<file path="config.mk">
export PLATFORM = asap7
export DESIGN_NAME = lfsr_word_gen_flat
export DESIGN_NICKNAME = d
export VERILOG_FILES = /design/src/rtl/lfsr_word_gen_if.sv /design/src/rtl/lfsr_word_gen.sv /design/src/flat_wrapper.sv
export SDC_FILE = /design/constraint.sdc
export NUM_CORES = 1
export LEC_CHECK = 0
export BUFFER_PORTS_ARGS = -buffer_cell BUFx4_ASAP7_75t_R
export CAP_MARGIN = 10
export CORE_MARGIN = 1.2
export CORE_UTILIZATION = 53
export CORNER = TC
export CTS_CLUSTER_DIAMETER = 30
export DETAILED_ROUTE_END_ITERATION = 7
export GPL_TIMING_DRIVEN = 0
export PLACE_DENSITY = 0.78
export SYNTH_ARGS = -nofsm -noshare
export SYNTH_HDL_FRONTEND = slang
export SYNTH_SLANG_ARGS = --single-unit
</file>
<file path="constraint.sdc">
# times in ps, capacitances in fF
create_clock -name clk -period 330 [get_ports clk]
set_input_delay 16.5 -clock clk [delete_from_list [all_inputs] [get_ports clk]]
set_output_delay 16.5 -clock clk [all_outputs]
set_load 2 [all_outputs]
</file>
<file path="src/rtl/lfsr_word_gen_if.sv">
// Handshake/bus bundle for lfsr_word_gen.
//   seed_load/seed_in : load a new LFSR state (IDLE/HOLD only)
//   start             : begin filling one word (IDLE only)
//   out_valid/ready   : output word handshake
//   out_data          : generated word, MSB = first generated bit
//   busy              : generator is filling a word
// master = generator side, slave = consumer/controller side.
interface lfsr_word_gen_if #(
  parameter int unsigned LFSR_W = 32,
  parameter int unsigned OUT_W  = 256
);
  logic              seed_load;
  logic [LFSR_W-1:0] seed_in;
  logic              start;
  logic              out_valid;
  logic              out_ready;
  logic [OUT_W-1:0]  out_data;
  logic              busy;

  modport master (
    input  seed_load, seed_in, start, out_ready,
    output out_valid, out_data, busy
  );

  modport slave (
    output seed_load, seed_in, start, out_ready,
    input  out_valid, out_data, busy
  );
endinterface

</file>
<file path="src/rtl/lfsr_word_gen.sv">
// Fibonacci LFSR word generator: steps an LFSR_W-bit LFSR one bit per clock
// and packs the feedback bits into an OUT_W-bit word (first bit at MSB).
// Ports:
//   clk     : rising-edge clock
//   reset_n : asynchronous active-low reset
//   bus     : lfsr_word_gen_if.master (seed load, start, valid/ready output, busy)
// Optional feature macro: LFSR_AUTO_RESTART_EN -- when defined, a HOLD
// handshake restarts filling immediately instead of returning to IDLE.
module lfsr_word_gen #(
  parameter int unsigned          LFSR_W = 32,
  parameter logic [LFSR_W-1:0]    TAPS   = LFSR_W'(32'hA3000000),
  parameter logic [LFSR_W-1:0]    SEED   = LFSR_W'(32'hFFFFFFFF),
  parameter int unsigned          OUT_W  = 256
) (
  input  logic clk,
  input  logic reset_n,
  lfsr_word_gen_if.master bus
);

  localparam int unsigned CNT_W = $clog2(OUT_W + 1);
  localparam logic [CNT_W-1:0] LAST = CNT_W'(OUT_W - 1);

  typedef enum logic [1:0] {IDLE, FILL, HOLD} state_t;

  state_t            state_q, state_d;
  logic [LFSR_W-1:0] lfsr_q, lfsr_d;
  logic [OUT_W-1:0]  sreg_q, sreg_d;
  logic [CNT_W-1:0]  cnt_q, cnt_d;
  logic              valid_d, busy_d;
  logic [OUT_W-1:0]  data_d;
  logic              fb;
  logic [LFSR_W-1:0] seed_fix;

  // A zero seed would lock the LFSR, so it falls back to SEED.
  assign seed_fix = (bus.seed_in == '0) ? SEED : bus.seed_in;
  assign fb       = ^(lfsr_q & TAPS);

  // State and datapath registers
  always_ff @(posedge clk or negedge reset_n) begin
    if (!reset_n) begin
      state_q       <= IDLE;
      lfsr_q        <= SEED;
      sreg_q        <= '0;
      cnt_q         <= '0;
      bus.out_valid <= 1'b0;
      bus.out_data  <= '0;
      bus.busy      <= 1'b0;
    end else begin
      state_q       <= state_d;
      lfsr_q        <= lfsr_d;
      sreg_q        <= sreg_d;
      cnt_q         <= cnt_d;
      bus.out_valid <= valid_d;
      bus.out_data  <= data_d;
      bus.busy      <= busy_d;
    end
  end

  // Next-state and next-output logic
  always_comb begin
    state_d = state_q;
    lfsr_d  = lfsr_q;
    sreg_d  = sreg_q;
    cnt_d   = cnt_q;
    valid_d = bus.out_valid;
    data_d  = bus.out_data;

    unique case (state_q)
      IDLE: begin
        // Seed load wins over start; the start pulse is dropped.
        if (bus.seed_load) begin
          lfsr_d = seed_fix;
        end else if (bus.start) begin
          state_d = FILL;
          cnt_d   = '0;
          sreg_d  = '0;
        end
      end
      FILL: begin
        lfsr_d = {lfsr_q[LFSR_W-2:0], fb};
        sreg_d = {sreg_q[OUT_W-2:0], fb};
        cnt_d  = cnt_q + CNT_W'(1);
        if (cnt_q == LAST) begin
          state_d = HOLD;
          valid_d = 1'b1;
          data_d  = sreg_d;
        end
      end
      HOLD: begin
        // Seed load here only touches the LFSR, never the held word.
        if (bus.seed_load) begin
          lfsr_d = seed_fix;
        end
        if (bus.out_ready) begin
          valid_d = 1'b0;
          data_d  = '0;
`ifdef LFSR_AUTO_RESTART_EN
          state_d = FILL;
          cnt_d   = '0;
          sreg_d  = '0;
`else
          state_d = IDLE;
`endif
        end
      end
      default: begin
        state_d = IDLE;
      end
    endcase

    busy_d = (state_d == FILL);
  end

endmodule
</file>
<file path="src/flat_wrapper.sv">
// flat-port wrapper written by rule: the top's interface ports become plain ports
module lfsr_word_gen_flat 
#(
  parameter int unsigned          LFSR_W = 32,
  parameter logic [LFSR_W-1:0]    TAPS   = LFSR_W'(32'hA3000000),
  parameter logic [LFSR_W-1:0]    SEED   = LFSR_W'(32'hFFFFFFFF),
  parameter int unsigned          OUT_W  = 256
)
  (clk, reset_n, bus_seed_load, bus_seed_in, bus_start, bus_out_ready, bus_out_valid, bus_out_data, bus_busy);
  lfsr_word_gen_if #(.LFSR_W(LFSR_W), .OUT_W(OUT_W)) bus_i ();
  input  logic clk;
  input  logic reset_n;
  input wire logic [$bits(bus_i.seed_load)-1:0] bus_seed_load;
  input wire logic [$bits(bus_i.seed_in)-1:0] bus_seed_in;
  input wire logic [$bits(bus_i.start)-1:0] bus_start;
  input wire logic [$bits(bus_i.out_ready)-1:0] bus_out_ready;
  output wire logic [$bits(bus_i.out_valid)-1:0] bus_out_valid;
  output wire logic [$bits(bus_i.out_data)-1:0] bus_out_data;
  output wire logic [$bits(bus_i.busy)-1:0] bus_busy;
  assign bus_i.seed_load = bus_seed_load;
  assign bus_i.seed_in = bus_seed_in;
  assign bus_i.start = bus_start;
  assign bus_i.out_ready = bus_out_ready;
  assign bus_out_valid = bus_i.out_valid;
  assign bus_out_data = bus_i.out_data;
  assign bus_busy = bus_i.busy;
  lfsr_word_gen #(.LFSR_W(LFSR_W), .TAPS(TAPS), .SEED(SEED), .OUT_W(OUT_W)) u_core (.clk(clk), .reset_n(reset_n), .bus(bus_i));
endmodule
</file>
# == Word level (Yosys, flattened, before mapping) ==
# Cells that the tools add are included.
# word_totals
regBits,556
# op_classes
n_addsub,1
n_eq_ne,9
mux,20
n_reduce_logical,10
# ops
operator,count
256-bit 2-to-1 mux,2
256-bit one-hot mux with 2 select lines,1
255-bit 2-to-1 mux,2
255-bit one-hot mux with 2 select lines,1
32-bit 2-to-1 mux,2
32-bit one-hot mux with 2 select lines,1
32-bit logical NOT,1
32-bit parity,1
9-bit 2-to-1 mux,2
9-bit one-hot mux with 2 select lines,1
"9-bit by 1-bit adder with 9-bit output, second input constant",1
"9-bit by 8-bit == test with 1-bit output, second input constant",1
2-bit 2-to-1 mux,4
"2-bit != test, second input constant",3
2-bit one-hot mux with 3 select lines,1
3-bit AND reduction,2
2-bit nonzero test,3
"2-bit by 1-bit == test with 1-bit output, second input constant",2
"2-bit by 1-bit != test with 1-bit output, second input constant",2
"2-bit == test, second input constant",1
2-bit logical NOT,1
1-bit 2-to-1 mux,2
1-bit one-hot mux with 2 select lines,1
2-bit AND reduction,1
2-bit OR reduction,1

# == Logic depth before layout (Yosys ltp) ==
# logic_depth
depth_word,4
ltp_mapped,9
depth_no_buf,5

# == Worst setup path after synthesis ==
# Ideal clock, no wire load.
# synth_path
path_type,register to register
from,reg u_core.cnt_q[6]
to,reg u_core.bus.out_data[157] (netlist name)
setup_ps,27.8
arrival_ps,297.5
setup_slack_ps,4.7
path_stages_with_launch,8
path_cell_list,DFFASRHQNx1 OR5x1 OR3x1 OR2x2 BUFx3 BUFx3 BUFx3 OAI22x1
# synth_between
elab_chain_cells,3
# synth_rtl
element,line_no,text
start: declaration,lfsr_word_gen.sv:28,"logic [CNT_W-1:0] cnt_q, cnt_d;"
start signal: assignment,lfsr_word_gen.sv:52,cnt_q <= cnt_d;
9-bit by 8-bit == test with 1-bit output,lfsr_word_gen.sv:83,if (cnt_q == LAST) begin
2-bit by 1-bit != test with 1-bit output (no line),n/a,
3-bit AND reduction (no line),n/a,
# Every way passes these cells.
# A chain may end at the register's enable or synchronous reset.

==> impl_metrics.toml <==
[run_status]
outcome = "complete, but fails checks"
failed_checks = "max-slew violations, negative setup slack"

[placement]
routabilityCongestion = 0.570
placed_cells = 2623
dp_hpwl_um = 4580
place.port_buffers = 294

[setup_path]
critical_path_class = "in -> async"
cp-end-kind = "asynchronous set/reset pin"
cp_data_arrival_time_ps = 393
path_delay_family = "buffers and inverters"
cp_slowest_cell = "BUFx24"
path_depth = 8
critPathMaxStageDelay_ps = 57
crit_path_frequent_cell = "BUFx2"
cp_max_fo = 111
cp_num_buf_inv = 8
worstSetupStartpointType = "input pin"
worstPathCellList = "BUFx2, BUFx2, BUFx2, BUFx12, BUFx2, BUFx8, BUFx24, BUFx24"
rr_worst_depth = 6
required_ps = 384

[routing]
viasPerCell = 7.40
first_pass_iters = 4
drt_iter0_drc = 527
dr_wl_m4_um = 724
top_layer = "M5"
drc = 0
wl_m2_um = 2230
postRouteAntennaNets = 0
wl_m3_um = 3510
wl_um = 6640
wl_per_cell_um = 2.35
vias = 21000

[cts]
clock-root-buffer = "BUFx8"
clock_latency_ps = 101
tritoncts = "done"
numCtsBuffers = 29
cts_sinks = 555
h-tree-depth = 1
cts_buffer_depth = 3
clk_pin_slew_worst_paths_ps = 17

[sta]
max_freq_ghz = 2.95
rsz0062_at_grt = "true"
slew_violations = 118
maxSlewHeadroom_pct = -10.7
skew_ps = 11.4
period_share_pct = 103
setup-violations-final = 14
worst_pin_slew_ps = 354
fin_crit_ps = 339
fin_setup_tns_ps = -69.8
timing.final.ws_setup_ps = -8.63
hold_viol = 0

[floorplanning]
die-area_um2 = 740
coreArea_um2 = 608
io-pin-count = 295
die_w_um = 27.2
die_h_um = 27.2
rows = 91
initial_core_util_pct = 53.6

[pwr]
ir_drop_mv = 4.21
pwr-share-clk_pct = 43.9
switching_share_pct = 24.3
p_comb_share_pct = 4.3
switching_power_uw = 756
p_int_uw = 2350
p_seq_share_pct = 51.8
power_density_mw_per_mm2 = 7520
p_leak_uw = 0.405

[yosys]
synthFlopType = "DFFASRHQNx1"
synthSimpleGateAreaFrac_pct = 1.16
synth_cells = 1588
synth_comb_area_leader = "compound AO/OA/AOI/OAI gates"
synth_compound_area_share_pct = 26.1
synthAdderAreaFrac_pct = 0
synth_top_area_share_pct = 64.6
avgSynthCellArea_um2 = 0.205
ys_ff_latch = 555
synth-xor-area-share_pct = 0.148
yosysTopAreaCell = "DFFASRHQNx1"
synth-warning-count = 1
ys_seq_area_share_pct = 64.6
netlist_area_um2 = 326
async_flop_share_pct = 100
synth_most_common_cell = "DFFASRHQNx1"
synth_common_cells = "555 x DFFASRHQNx1, 510 x OAI22x1, 264 x INVx1, 68 x BUFx2, 37 x OA21x2"
synth.distinct_cells = 28
yosys-top-cells-area = "DFFASRHQNx1 65%, OAI22x1 23%, INVx1 3.5%, BUFx12f 2.1%, BUFx2 1.5%"

[finish]
fin_nets = 2665
areaGrowthSynthToFinish_pct = 26.9
fin_cells = 2832
fill_cells = 2670
multi_input_area_um2 = 89.3
fin_util_pct = 68.0
regArea_um2 = 210
drive_gt1_share_pct = 25.9
antenna_cells = 0

[worst_hold_path]
hp-class = "in -> async"

[grt]
grt_pass1_wl_um = 10600
grt_pass1_vias = 19100
grt_max_degree = 125
gr-usage-all-layers_pct = 10.8
overflow = 0

[flow_run]
cap_violations = 0
cell type report:
type	instances	area share (%)
tap	182	1.28
clock buffer	45	2.68
sequential	555	50.9
tie	555	5.87
multi-input combinational	642	21.6
timing repair buffer	456	10.7
inverter	264	2.80
buffer	125	3.97
clock inverter	8	0.166
kinds of logic after synthesis:
family | count (synthesis)
buffers and inverters | 390
AND/OR/NAND/NOR | 40
other | 1
XOR/XNOR | 3
AO/OA/AOI/OAI | 599
flip-flops | 555
worst paths after layout:
path / slack (ps) / to / startpoint
max in group clk: 7 / u_core.sreg_q[60] / u_core.state_q[0]
setup / recovery: -9 / u_core.lfsr_q[21] / reset_n
hold reg to reg: 56 / u_core.bus.out_data[18] / u_core.bus.out_data[18]
setup reg to reg: 7 / u_core.sreg_q[60] / u_core.state_q[0]
min in group clk: 6 / u_core.lfsr_q[0] / bus_seed_load
hold / removal: 4 / u_core.bus.out_data[106] / reset_n
state kept, by name, indices dropped and copies added, names as in the netlist:
name	cells
u_core.bus.out_data	256
u_core.sreg_q	255
u_core.lfsr_q	32
u_core.cnt_q	9
u_core.state_q	2
u_core.bus.out_valid	1
worst register-to-register path, delay by kind of cell (launching register included):
family | cells | stage delay (ps)
buffers and inverters | 4 | 168
flip-flops | 1 | 77
AO/OA/AOI/OAI | 1 | 25
AND/OR/NAND/NOR | 1 | 24
power by group through the flow:
stage	Combinational [uW]	Sequential (uW)	Clock (uW)
6_report	132	1610	1370
4_1_cts	127	1610	1380
2_1_floorplan	44.8	1650	0
3_3_place_gp	95.4	1680	0
3_5_place_dp	105	1650	0
5_1_grt	142	1610	1430
cells in the final DEF (no fill, tap or decap), types with 2 or more instances in the layout:
master and instances:
AND2x2 6, BUFx12f 28, INVx5 2, OA21x2 37, BUFx3 28, OR3x1 6
NAND2x1 7, AND3x1 2, BUFx6f 26, NOR2x1 3, OR4x1 6, TIEHIx1 555
OR5x1 5, BUFx4f 5, OAI22x1 510, BUFx10 5, BUFx4 293, OAI21x1 9
AO21x1 8, INVx1 263, BUFx8 8, BUFx16f 26, BUFx2 201, XNOR2x2 2
OR2x2 2, BUFx24 5, INVx3 5, DFFASRHQNx1 555, AOI22x1 31
metrics by stage:
step,total power [uW],worst slack (ps),hold slack (ps),cell area [um2]
2_1_floorplan,1700,4.68,-10.2,350
3_3_place_gp,1770,-437,51.9,385
3_5_place_dp,1760,-25.6,22.0,388
4_1_cts,3120,1.85,0.565,413
5_1_grt,3180,-6.39,2.04,413
6_report,3110,-8.63,3.52,413
per-layer routing:
metal  vias to the layer above  track usage, %
M1                        7099               -
M4                         210            2.52
M5                           0            1.81
M2                       12200            25.7
M7                           -               0
M3                        1498            22.9
M6                           0               0
repair_timing:
action,in CTS,in global routing
setup endpoints to repair,456,370
setup buffers,12,3
cloned,2,0
pin swaps,3,2
hold buffers,139,1
hold endpoints to repair,386,1
No activity file was read; power rests on OpenSTA's default activity.
